--- src/rtl/ir_direction_queue.sv ---
// rtl/ir_direction_queue.sv - NEC word stabiliser, validator and direction turn queue for the snake core
// Optional macro IR_STRICT_ADDR_EN: also require the frame address to equal NEC_ADDR.
module ir_direction_queue #(
   parameter int         STABLE_CYCLES = 16,
   parameter int         QDEPTH        = 2,
   parameter logic [7:0] NEC_ADDR      = 8'h00,
   parameter logic [7:0] CODE_UP       = 8'h18,
   parameter logic [7:0] CODE_RIGHT    = 8'h5A,
   parameter logic [7:0] CODE_DOWN     = 8'h52,
   parameter logic [7:0] CODE_LEFT     = 8'h08
) (
   input  logic        clk,
   input  logic        reset,
   input  logic [31:0] word,
   input  logic        game_tick,
   output logic [1:0]  direction,
   output logic        dir_changed,
   output logic [2:0]  queue_level,
   output logic [7:0]  frame_err_cnt
);

   typedef enum logic {IDLE, CHECK} state_t;

   state_t      state_q;
   logic [31:0] word_q;
   logic [31:0] last_word_q;
   logic [7:0]  cnt_q, cnt_d;
   logic [1:0]  dir_q, dir_d;
   logic        dir_changed_q;
   logic [2:0]  level_q, level_d;
   logic [7:0]  err_q;
   logic [1:0]  q_q [QDEPTH];
   logic [1:0]  q_d [QDEPTH];

   logic       capture, frame_ok, addr_ok, code_hit, pop, push;
   logic [1:0] cand, tail;

   // The captured frame lives in last_word_q, so CHECK is immune to the input moving on.
`ifdef IR_STRICT_ADDR_EN
   assign addr_ok = (last_word_q[7:0] == NEC_ADDR);
`else
   logic unused_addr;
   assign unused_addr = ^NEC_ADDR;
   assign addr_ok     = 1'b1;
`endif

   assign frame_ok = (last_word_q[15:8] == ~last_word_q[7:0]) &&
                     (last_word_q[31:24] == ~last_word_q[23:16]) && addr_ok;
   assign capture  = (state_q == IDLE) && (cnt_q == 8'(STABLE_CYCLES - 1)) &&
                     (word_q != last_word_q);

   always_comb begin
      code_hit = 1'b1;
      cand     = 2'b00;
      case (last_word_q[23:16])
         CODE_UP:    cand = 2'b00;
         CODE_RIGHT: cand = 2'b01;
         CODE_DOWN:  cand = 2'b10;
         CODE_LEFT:  cand = 2'b11;
         default:    code_hit = 1'b0;
      endcase
   end

   always_comb begin
      cnt_d = 8'd0;
      if (word == word_q)
         cnt_d = (cnt_q == 8'(STABLE_CYCLES - 1)) ? cnt_q : cnt_q + 8'd1;
   end

   always_comb begin
      tail = dir_q;
      for (int i = 0; i < QDEPTH; i++)
         if (3'(i + 1) == level_q) tail = q_q[i];

      pop  = game_tick && (level_q != 3'd0);
      push = (state_q == CHECK) && frame_ok && code_hit &&
             (cand != tail) && (cand != {~tail[1], tail[0]}) &&
             ((level_q < 3'(QDEPTH)) || pop);

      q_d     = q_q;
      level_d = level_q;
      dir_d   = dir_q;
      if (pop) begin
         dir_d = q_q[0];
         for (int i = 0; i < QDEPTH - 1; i++) q_d[i] = q_q[i + 1];
         level_d = level_q - 3'd1;
      end
      if (push) begin
         for (int i = 0; i < QDEPTH; i++)
            if (3'(i) == level_d) q_d[i] = cand;
         level_d = level_d + 3'd1;
      end
   end

   always_ff @(posedge clk) begin
      if (reset) begin
         state_q       <= IDLE;
         word_q        <= 32'd0;
         last_word_q   <= 32'd0;
         cnt_q         <= 8'd0;
         dir_q         <= 2'b01;
         dir_changed_q <= 1'b0;
         level_q       <= 3'd0;
         err_q         <= 8'd0;
         for (int i = 0; i < QDEPTH; i++) q_q[i] <= 2'b00;
      end else begin
         word_q        <= word;
         cnt_q         <= cnt_d;
         dir_q         <= dir_d;
         dir_changed_q <= pop;
         level_q       <= level_d;
         q_q           <= q_d;
         case (state_q)
            IDLE: begin
               if (capture) begin
                  last_word_q <= word_q;
                  state_q     <= CHECK;
               end
            end
            CHECK: begin
               state_q <= IDLE;
               if (!frame_ok && (err_q != 8'hFF)) err_q <= err_q + 8'd1;
            end
            default: state_q <= IDLE;
         endcase
      end
   end

   assign direction     = dir_q;
   assign dir_changed   = dir_changed_q;
   assign queue_level   = level_q;
   assign frame_err_cnt = err_q;

endmodule
--- config.mk ---
export PLATFORM = asap7
export DESIGN_NAME = ir_direction_queue
export DESIGN_NICKNAME = d
export VERILOG_FILES = /design/src/rtl/ir_direction_queue.sv
export SDC_FILE = /design/constraint.sdc
export NUM_CORES = 1
export LEC_CHECK = 0
export BUFFER_PORTS_ARGS = -buffer_cell BUFx4_ASAP7_75t_R
export CAP_MARGIN = 10
export CORE_UTILIZATION = 55
export CORNER = WC
export CTS_BUF_LIST = BUFx4_ASAP7_75t_R BUFx8_ASAP7_75t_R BUFx16f_ASAP7_75t_R
export DETAILED_ROUTE_END_ITERATION = 12
export GPL_ROUTABILITY_DRIVEN = 0
export PLACE_DENSITY = 0.79
export SKIP_LAST_GASP = 1
export SLEW_MARGIN = 10
export SYNTH_ARGS = -nofsm -noshare
export SYNTH_HDL_FRONTEND = slang
export SYNTH_SLANG_ARGS = --single-unit
export TNS_END_PERCENT = 20
--- constraint.sdc ---
# times in ps, capacitances in fF
create_clock -name clk -period 460 [get_ports clk]
set_input_delay 46 -clock clk [delete_from_list [all_inputs] [get_ports clk]]
set_output_delay 46 -clock clk [all_outputs]
set_load 5 [all_outputs]
### Word level (Yosys, flattened, before mapping)

Index checks and enable logic that the tools add are counted.
W data, S select, Z words.

* magnitude comparators: 1
* shift operators: 0
* divide/modulo/power cells: 0
* equal/unequal tests: 15
* reduce and logical (&&, ||, !) cells: 19
* $mul: 0
* mux-type cells: 12
* bitwise gates (word level): 5
* add/subtract/negate cells: 4

Operators by type and width (count)
* $eq A32 B32 Y1: 1
* $ne A32 B32 Y1: 1
* $add A8 B1 Y8 const B: 2
* $eq A8 B4 Y1 const B: 2
* $eq A8 B7 Y1 const B: 2
* $eq A8 B8 Y1: 2
* $not A8 Y8: 2
* $logic_and A1 B1 Y1: 10
* $mux W2: 5
* $eq A8 B5 Y1 const B: 1
* $ne A8 B8 Y1 const B: 1
* $eq A1 B3 Y1 const A: 2
* $mux W3: 2
* $pmux W2 S3: 1
* $reduce_and A2 Y1: 3
* $mux W4: 1
* $ne A2 B2 Y1: 2
* $reduce_or A4 Y1: 1
* $add A3 B1 Y3 const B: 1
* $eq A2 B3 Y1 const A: 1
* $logic_not A3 Y1: 1
* $lt A3 B2 Y1 const B: 1
* $not A1 Y1: 3
* $reduce_bool A3 Y1: 1
* other kinds (6): 7

* ROM bits: 0
* flip-flop bits (word level): 91
* word-level logic and storage cells: 66
* input port bits: 35
* output and inout port bits: 14
* memories kept: 0
* bits in latches: 0
* memory bits (writable): 0

### Depth between registers and ports, before layout

Gate-level depths: netlist of the first run.

* word-level depth: 9
* depth in mapped cells: 10
* gate-level depth less buffers: 6

### Worst setup path after synthesis of the first run

Ideal clock, no wire load.

* path kind: register to register
* from: register last_word_q[17]
* to: register last_word_q[20]
* path buffers: 3
* arrival time: 473.3 ps
* data required time: 433.1 ps
* setup time: 26.9 ps
* slack: -40.1 ps
* cell stages (with the launch flop): 10
* path through: DFFHQNx1 > XNOR2x2 > AND4x1 > AND5x1 > AND4x1 > BUFx6f > BUFx3 > AO211x2 > OA211x2 > BUFx6f

* cells in the longest elaborated chain, start to end: 3

RTL lines
* start: declaration: RTL line 26 `logic [31:0] last_word_q;`
* start signal: assignment: RTL line 116 `last_word_q <= word_q;`
* $ne A32 B32 Y1: RTL line 50 `(word_q != last_word_q);`
* $logic_and A1 B1 Y1: RTL line 49 `assign capture = (state_q == IDLE) && (cnt_q == 8'(STABLE_CYCLES - 1)) &&`
* $reduce_and A2 Y1 (no line)

No other way between the ends.
A chain may end at the register's enable or synchronous reset.

### Final worst setup path of the first run

* from: register word_q[7]
* to: register last_word_q[15]

* cells in the longest elaborated chain, start to end: 3

RTL lines
* start: declaration: RTL line 25 `logic [31:0] word_q;`
* start signal: assignment: RTL line 107 `word_q <= word;`
* $ne A32 B32 Y1: RTL line 50
* $logic_and A1 B1 Y1: RTL line 49
* $reduce_and A2 Y1 (no line)

No other way between the ends.

==> impl_metrics.env, run 1 <==
export IMPL_status="finished with violations"
export IMPL_violations="negative setup slack"
export IMPL_synth_area_um2=80.80
export IMPL_cts_tree="done"
export IMPL_hold_class="input pin to register"
export IMPL_grt_max_degree=46
export IMPL_worst_slack_ps=-19.64
export IMPL_dp_cells=713
export IMPL_dp_hpwl_um=1130
export IMPL_switchingPower_uw=82.73
export IMPL_port_buffers=48
export IMPL_rows=44
export IMPL_grt_overflow_total=0
export IMPL_slew_viol_final=0
export IMPL_die_w_um=14.12
export IMPL_grt_usage_pct=9.305
export IMPL_required_ps=549
export IMPL_fp_coreArea_um2=143.1
export IMPL_ir_drop_v=0.001425
export IMPL_tightest_slew_ps=111.4
export IMPL_synth_seq_cells=91
export IMPL_rsz0062_at_grt="true"
export IMPL_slowest_delay_ps=102
export IMPL_start_util_pct=56.48
export IMPL_power_leakage_uw=1.230
export IMPL_syn_inst=577
export IMPL_clock_skew_ps=8.334
export IMPL_fin_nets=706
export IMPL_clkPwrFrac_pct=28.1
export IMPL_relSlewSlack_pct=65.19
export IMPL_insertion_delay_ps=96
export IMPL_r2r_start="word_q[7]"
export IMPL_clock_sinks=91
export IMPL_crit_type="register to register"
export IMPL_clock_path_buffers=2
export IMPL_crit_fanout=18
export IMPL_min_from="word[21]"
export IMPL_drt_pass1_iter_count=4
export IMPL_io_pin_count=49
export IMPL_die_area_um2=199.4
export IMPL_grt_m4_usage_pct=2.307
export IMPL_timing_fmax_mhz=2085
export IMPL_syn_to_final_growth_pct=12.45
export IMPL_grt_use_m2_pct=20.24
export IMPL_avgSynthCellArea_um2=0.1400
export IMPL_diodes=0
export IMPL_vias_per_cell=6.852
export IMPL_cts_buffers=9
export IMPL_layout_cells_non_filler=762
export IMPL_hold_end="word_q[21]"
export IMPL_drv_cap=0
export IMPL_worstHoldPathCells=3
export IMPL_p_sw_share_pct=25.11
export IMPL_critPathSlowestCell="DFFHQNx1"
export IMPL_power_frac_seq_pct=57.7
export IMPL_pwr_density_cell_nw_per_um2=3626
export IMPL_fillCellCount=617
export IMPL_drive_gt1_share_pct=54.75
export IMPL_reg2reg_to="last_word_q[15]"
export IMPL_comb_power_share_pct=14.2
export IMPL_yosys_area_top_type="DFFHQNx1"
export IMPL_hold_viol=0
export IMPL_num_vias=5221
export IMPL_drt_wl_total_um=1467
export IMPL_period_share_pct=104.3
export IMPL_ys_warn_count=1
export IMPL_arrival_ps=568
export IMPL_r2r_slack_ps=-20
export IMPL_p_int_uw=245.5
export IMPL_first_global_vias=5025
export IMPL_drt_drc_violations_left=0
export IMPL_seq_area_frac_synth_pct=32.84
export IMPL_drtAntennaViolNets=0
export IMPL_busiest_layer="M2"
export IMPL_fp_dieH_um=14.12
export IMPL_h_tree_depth=3
export IMPL_synth_top_area_share_pct=32.84
export IMPL_clockRootBuffer="BUFx4"
export IMPL_synthTopCellsByArea="DFFHQNx1, AO211x2, XOR2x2, BUFx6f, OA211x2"
export IMPL_period_minus_slack_ps=479.6
export IMPL_grt_pass1_wl_um=2342
export IMPL_setup_violations=41
export IMPL_drt_iter0_markers=133
export IMPL_syn_nets=612
export IMPL_start_kind="register"
export IMPL_clk_pin_slew_ps=42
export IMPL_setup_tns_ps=-550.4
export IMPL_ys_types=34
export IMPL_use_m3_pct=19.61
export IMPL_wire_per_inst_um=1.925
export IMPL_end_kind="register"
export IMPL_crit_chain="XNOR2x2 -> AND4x1 -> AND5x1 -> AND4x2 -> BUFx3 -> AOI21x1 -> BUFx6f -> OA211x2"
export IMPL_reg2reg_depth=8
[what timing repair did]
item / in CTS / in global routing
setup buffers: 0 / 2
setup endpoints to repair: 43 / 48
gates cloned: 0 / 1
pin swaps: 0 / 1
endpoints found under the hold margin: 32 / 0
hold buffers: 32 / 0
resized for setup: 3 / 3
[cells in the final DEF, fill, tap and decap left out, drive strengths merged, types with 9 or more instances in the layout]
master and instances:
BUF 153, DFFHQN 91, INV 91, XOR2 45, AND2 44, OA211 41, AO211 34, XNOR2 27
AND4 23, NAND2 20, AO21 17, AND3 14, OR3 11, NOR2 11, OA21 9, AND5 9
[area by class of cell]
type	count	area, um2	area share (%)
clock inverters	5	0.5686	0.6258
repair buffers	144	12.64	13.91
multi-input cells	338	43.81	48.22
flip-flops and latches	91	26.54	29.20
well taps	88	2.566	2.824
clock buffers	9	0.9185	1.011
inverters	87	3.820	4.204
[flip-flops by register name (all words and copies together), names as in the netlist]
register and cells:
q_q 4, state_q 1, word_q 32, dir_changed 1
queue_level 3, frame_err_cnt 8, last_word_q 32, cnt_q 8
direction 2
[routing by layer]
| metal | vias to the layer above | wire, um |
|---|---|---|
| M3 | 259 | 758 |
| M5 | 0 | 36 |
| M7 | - | 0 |
| M2 | 2829 | 559 |
| M1 | 2102 | - |
| M4 | 31 | 113 |
| M6 | 0 | 0 |
[power by group through the flow]
stage                     Clock (uW)  Combinational (uW)  Sequential, uW
after floorplan                    0                28.0             198
after global placement             0                42.5             198
after detailed placement           0                42.9             198
after CTS                       93.2                46.7             190
after global routing            99.0                48.7             190
final                           92.6                46.8             190
[metrics by stage]
stage               hold WS (ps)  cell area (um2)  setup WS [ps]  util, %  power [uW]
floorplan                  56.94            81.12         -22.97        -       226.0
global placement           97.49            86.47         -13.70    60.45       240.0
detailed placement         97.78            86.47         -16.31    60.45       240.5
CTS                        12.56            90.56         -13.05    63.30       329.9
global route               7.731            90.86         -28.92    63.51       337.8
finish                     15.45            90.86         -19.64    63.51       329.5
[logic make-up after synthesis]
| group | Yosys count | synth area share, % |
|---|---|---|
| buf+inv | 148 | 13.39 |
| compound gates | 122 | 22.57 |
| simple gates | 144 | 16.89 |
| flops | 91 | 32.84 |
| xor+xnor | 72 | 14.31 |
[worst max-delay path by stage]
stage                               start         endpoint  slack [ps]  cells past startpoint
final                           word_q[7]  last_word_q[15]         -20                      8
after global routing           word_q[13]  last_word_q[15]         -29                      7
after CTS                 last_word_q[17]   last_word_q[5]         -13                      7
after detailed placement       word_q[13]         cnt_q[4]         -16                      6
after global placement    last_word_q[17]  last_word_q[10]         -14                      7
after floorplan           last_word_q[17]  last_word_q[20]         -23                      9
[Yosys cell counts, drive strengths merged]
cell type and number:
DFFHQN 91, INV 87, BUF 61, XOR2 45, AND2 44, OA211 41, AO211 34, XNOR2 27
AND4 23, NAND2 20, AO21 17, AND3 14, NOR2 11, OR3 11, AND5 9, OA21 9
AOI22 7, AOI211 4, OR2 4, OAI21 3, OR4 3, OR5 3, AOI21 2, OA22 2
AOI221 1, NAND3 1, NOR3 1, OA222 1, OAI22 1
[critical path: cells and delay by family (launching register included)]
family                    cells  cell delay (ps)
and+or+nand+nor               3              162
DFF                           1              102
buffers and inverters         2               79
AOI/OAI and AO/OA             2               73
xor gates and xnor gates      1               53
Note: power is estimated with default switching activity, not from simulation.
==> run 2: changes to the inputs <==
CELL_PAD_IN_SITES_DETAIL_PLACEMENT = 1   (was unset)
CELL_PAD_IN_SITES_GLOBAL_PLACEMENT = 1   (was unset)
CORE_UTILIZATION = 44   (was 55)
PLACE_DENSITY = unset   (was 0.79)
PLACE_DENSITY_LB_ADDON = 0.1   (was unset)
==> run 2 against run 1 <==
Compared with the run above:
- the flow still finishes with violations (negative setup slack)
- flip-flop and latch count did not move
- setup slack got worse by 8.7 ps
- sequential power barely moved
- final area rose by 1.9%
==> impl_metrics.env, run 2 (same netlist as run 1, synthesis figures left out) <==
export IMPL_status="finished with violations"
export IMPL_start_util_pct=45.24
export IMPL_layout_cells_non_filler=781
export IMPL_reg2reg_depth=8
export IMPL_violations="negative setup slack"
export IMPL_hold_class="input pin to register"
export IMPL_pwr_density_cell_nw_per_um2=4042
export IMPL_clk_pin_slew_ps=47
export IMPL_syn_to_final_growth_pct=14.56
export IMPL_crit_chain="BUFx3 -> XOR2x2 -> AND4x1 -> AND5x2 -> AOI221x1 -> BUFx6f -> XNOR2x2 -> AND2x2"
export IMPL_num_vias=5198
export IMPL_cts_tree="done"
export IMPL_final_cell_mix="DFFHQNx1, INVx1, BUFx2, BUFx4, XOR2x2"
export IMPL_drt_iter0_markers=90
export IMPL_finish_utilization_pct=51.83
export IMPL_required_ps=536
export IMPL_drtAntennaViolNets=0
export IMPL_power_leakage_uw=1.268
export IMPL_rows=49
export IMPL_slew_viol_final=0
export IMPL_fin_nets=713
export IMPL_start_kind="register"
export IMPL_clock_sinks=91
export IMPL_period_minus_slack_ps=488.4
export IMPL_grt_overflow_total=0
export IMPL_diodes=0
export IMPL_period_share_pct=106.2
export IMPL_worst_slack_ps=-28.36
export IMPL_io_pin_count=49
export IMPL_setup_tns_ps=-685.5
export IMPL_end_kind="register"
export IMPL_arrival_ps=565
export IMPL_port_buffers=48
export IMPL_worstHoldPathCells=3
export IMPL_fp_coreArea_um2=178.6
export IMPL_drt_drc_violations_left=0
export IMPL_clock_path_buffers=2
export IMPL_clock_skew_ps=9.418
export IMPL_cts_setup_buffers=0
export IMPL_dp_cells=733
export IMPL_path_delay_family="simple AND/OR/NAND/NOR gates"
export IMPL_drive_gt1_share_pct=55.49
export IMPL_fp_dieH_um=15.55
export IMPL_vias_per_cell=6.656
export IMPL_crit_cells=8
export IMPL_ir_drop_v=0.001979
export IMPL_insertion_delay_ps=99
export IMPL_reg_top3="last_word_q x32, word_q x32"
export IMPL_critPathSlowestCell="DFFHQNx1"
export IMPL_drt_wl_total_um=1732
export IMPL_hold_viol=0
export IMPL_grt_pass1_wl_um=2711
export IMPL_cts_buffers=9
export IMPL_grt_usage_pct=8.894
export IMPL_timing_fmax_mhz=2048
export IMPL_setup_violations=44
export IMPL_die_area_um2=241.8
export IMPL_h_tree_depth=3
export IMPL_die_w_um=15.55
export IMPL_clockRootBuffer="BUFx4"
export IMPL_rsz0062_at_grt="true"
export IMPL_wire_per_inst_um=2.218
export IMPL_dp_hpwl_um=1333
export IMPL_relSlewSlack_pct=52.41
export IMPL_slowest_delay_ps=103
export IMPL_tightest_slew_ps=152.3
export IMPL_grt_max_degree=43
export IMPL_path_buf_inv=2
export IMPL_crit_type="register to register"
export IMPL_drv_cap=0
export IMPL_drt_pass1_iter_count=4
export IMPL_layout_commonest_cell="DFFHQNx1"
export IMPL_first_global_vias=5224
export IMPL_crit_fanout=10
==> run 2: area by class of cell <==
class,instances,area [um2]
clock buffers,13,2.056
flip-flops and latches,91,26.54
repair buffers,151,13.25
clock inverters,3,0.2187
multi-input cells,338,43.83
well taps,98,2.858
inverters,87,3.820
fillers,1193,86.04
==> run 2: final timing paths <==
kind / to / slack [ps] / start
max: frame_err_cnt[0] / -28 / last_word_q[17]
max reg2reg: frame_err_cnt[0] / -28 / last_word_q[17]
min: word_q[9] / 12 / word[9]
min reg2reg: cnt_q[1] / 101 / cnt_q[1]
==> run 2: what timing repair did <==
item | in CTS | in global routing
gates resized for setup | 7 | 1
gates cloned | 0 | 0
pin swaps | 4 | 0
hold buffers | 32 | 0
setup endpoints to repair | 53 | 52
hold endpoints to repair | 32 | 0
==> run 2: per-stage QoR <==
stage	setup slack (ps)	power, uW	cell area, um2	hold slack, ps
final	-28.36	374.1	92.57	11.69
after global routing	-36.15	384.0	92.57	4.283
after CTS	-24.36	375.8	92.55	8.426
after detailed placement	-26.03	241.8	87.58	97.62
after global placement	-21.58	241.5	87.58	97.60
after floorplan	-22.97	226.0	81.12	56.94
==> run 2: worst reg2reg max path: stages (launching register included) <==
cell and delay, ps:
DFFHQNx1 103, BUFx3 48, XOR2x2 50, AND4x1 48, AND5x2 60, AOI221x1 41
BUFx6f 43, XNOR2x2 47, AND2x2 28
==> run 2: report_power, final <==
part | total [uW] | internal [uW] | switching (uW)
logic | 47.7 | 28.4 | 18.3
clock network | 136 | 69.6 | 66.8
registers | 190 | 186 | 3.53
==> run 2: routing by layer <==
layer | routed length (um) | vias to the layer above | global-route usage, %
M1 | - | 2118 | -
M2 | 751 | 2891 | 20.89
M3 | 856 | 163 | 17.92
M4 | 92 | 26 | 2.085
M5 | 31 | 0 | 2.234
M6 | 0 | 0 | 0
M7 | 0 | - | 0
==> run 3: changes to the inputs <==
CORE_MARGIN = 1.2   (was unset)
RECOVER_POWER = 50   (was unset)
REMOVE_ABC_BUFFERS = 1   (was unset)
==> run 3 against run 2 <==
Compared with the run above:
- the flow still finishes with violations (negative setup slack)
- clock power grew 8%
- via count grew 0.33%
- die area grew 5.2%
- register-to-register slack gained 11 ps
- first-iteration DRC count grew 19%
- core utilization grew 0.55 points
- wire length shrank 3.6%
- critical path type unchanged
==> impl_metrics.env, run 3 (same netlist as run 1, synthesis figures left out) <==
export IMPL_clockRootBuffer="BUFx4"
export IMPL_drt_iter0_markers=107
export IMPL_power_frac_seq_pct=49.4
export IMPL_hold_class="input pin to register"
export IMPL_power_leakage_uw=1.294
export IMPL_required_ps=553
export IMPL_grt_pass1_wl_um=2625
export IMPL_crit_top_cell="OR3x1"
export IMPL_path_delay_family="simple AND/OR/NAND/NOR gates"
export IMPL_wire_per_inst_um=2.122
export IMPL_layout_commonest_cell="DFFHQNx1"
export IMPL_drt_drc_violations_left=0
export IMPL_grt_max_degree=31
export IMPL_dp_hpwl_um=1269
export IMPL_crit_cells=8
export IMPL_period_share_pct=103.8
export IMPL_hold_viol=0
export IMPL_reg2reg_depth=8
export IMPL_port_buffers=48
export IMPL_diodes=0
export IMPL_drtAntennaViolNets=0
export IMPL_reg2reg_to="q_q[1]"
export IMPL_setup_violations=42
export IMPL_clkPwrFrac_pct=38.2
export IMPL_drt_pass1_iter_count=4
export IMPL_status="finished with violations"
export IMPL_critPathSlowestCell="DFFHQNx1"
export IMPL_tightest_slew_ps=156.2
export IMPL_hold_end="frame_err_cnt[5]"
export IMPL_switchingPower_uw=88.13
export IMPL_timing_fmax_mhz=2094
export IMPL_cts_tree="done"
export IMPL_drt_wl_total_um=1670
export IMPL_first_global_vias=5410
export IMPL_worst_slack_ps=-17.60
export IMPL_die_w_um=15.95
export IMPL_crit_type="register to register"
export IMPL_p_sw_share_pct=22.95
export IMPL_fp_coreArea_um2=178.6
export IMPL_dp_slack_ps=-30.56
export IMPL_pwr_density_cell_nw_per_um2=4106
export IMPL_rsz0062_at_grt="true"
export IMPL_worstHoldPathCells=3
export IMPL_final_cell_mix="DFFHQNx1, BUFx2, INVx1, BUFx4, XOR2x2"
export IMPL_vias_per_cell=6.626
export IMPL_drive_gt1_share_pct=56.02
export IMPL_path_buf_inv=2
export IMPL_slowest_delay_ps=100
export IMPL_reg_top3="last_word_q x32, word_q x32"
export IMPL_arrival_ps=571
export IMPL_clk_pin_slew_ps=43
export IMPL_start_kind="register"
export IMPL_start_util_pct=45.24
export IMPL_min_from="reset"
export IMPL_fin_nets=719
export IMPL_crit_chain="BUFx3 -> BUFx3 -> OR3x1 -> OA21x2 -> OR3x1 -> OR5x1 -> AND3x1 -> OR3x1"
export IMPL_clock_skew_ps=7.412
export IMPL_h_tree_depth=3
export IMPL_syn_to_final_growth_pct=15.77
export IMPL_drv_cap=0
export IMPL_grt_overflow_total=0
export IMPL_io_pin_count=49
export IMPL_num_vias=5215
export IMPL_comb_power_share_pct=12.4
export IMPL_cts_buffers=9
export IMPL_grt_usage_pct=8.296
export IMPL_relSlewSlack_pct=51.20
export IMPL_period_minus_slack_ps=477.6
export IMPL_r2r_slack_ps=-18
export IMPL_setup_tns_ps=-455.7
export IMPL_fp_dieH_um=15.95
export IMPL_ir_drop_v=0.001651
export IMPL_r2r_start="last_word_q[17]"
export IMPL_p_int_uw=294.6
export IMPL_die_area_um2=254.4
export IMPL_rows=49
export IMPL_clock_sinks=91
export IMPL_violations="negative setup slack"
export IMPL_insertion_delay_ps=98
export IMPL_crit_fanout=6
export IMPL_clock_path_buffers=2
export IMPL_end_kind="register"
export IMPL_slew_viol_final=0
## run 3: worst max-delay path by stage
stage                         start               to  slack, ps
CTS                      word_q[17]  last_word_q[10]        -16
global placement    last_word_q[12]  last_word_q[29]        -23
floorplan           last_word_q[19]   last_word_q[0]       -289
detailed placement  last_word_q[12]  last_word_q[29]        -31
global route             word_q[17]  last_word_q[29]        -27
finish              last_word_q[17]           q_q[1]        -18
## run 3: stage by stage
stage	util (%)	instance area [um2]	hold slack, ps	cells	power (uW)
2_1_floorplan	-	73.79	54.77	516	224.6
3_3_place_gp	48.88	87.31	97.35	731	240.6
3_5_place_dp	48.88	87.31	97.55	731	240.9
4_1_cts	52.33	93.46	1.516	787	386.1
5_1_grt	52.38	93.55	1.054	787	393.4
6_report	52.38	93.55	5.049	787	384.1
## run 3: tightest hold or removal path: cells and delay by family
| kind | cells | cell delay (ps) |
|---|---|---|
| AND/OR/NAND/NOR | 1 | 16 |
| buffers and inverters | 1 | 35 |
| AO/OA/AOI/OAI | 1 | 29 |
## run 3: cell type report
| cell class | instances | area [um2] |
|---|---|---|
| Multi-Input combinational cell | 338 | 44.00 |
| Clock inverter | 2 | 0.1312 |
| Sequential cell | 91 | 26.54 |
| Timing Repair Buffer | 157 | 13.82 |
| Fill cell | 1186 | 85.06 |
| Clock buffer | 14 | 2.377 |
| Inverter | 87 | 3.820 |
| Tap cell | 98 | 2.858 |
## run 3: power groups by stage
stage,Sequential [uW],Clock (uW),Combinational (uW)
after floorplan,198,0,26.6
after global placement,198,0,43.0
after detailed placement,198,0,43.2
after CTS,190,149,47.7
after global routing,190,154,49.7
final,190,147,47.5
## run 3: timing repair
action,4_1_cts,5_1_grt
setup buffers,6,0
setup endpoints to repair,53,54
gates resized for setup,11,3
gates cloned,2,0
hold buffers,32,0
pin swaps,8,2
hold endpoints to repair,32,0
## run 3: routing by layer
| metal | vias to the layer above | routed length, um | track usage, % | share of wire (%) |
|---|---|---|---|---|
| M4 | 37 | 73 | 2.027 | 4.4 |
| M2 | 2893 | 671 | 17.16 | 40 |
| M7 | - | 0 | 0 | 0 |
| M6 | 0 | 0 | 0 | 0 |
| M5 | 0 | 42 | 2.029 | 2.5 |
| M1 | 2130 | - | - | - |
| M3 | 155 | 882 | 18.61 | 53 |
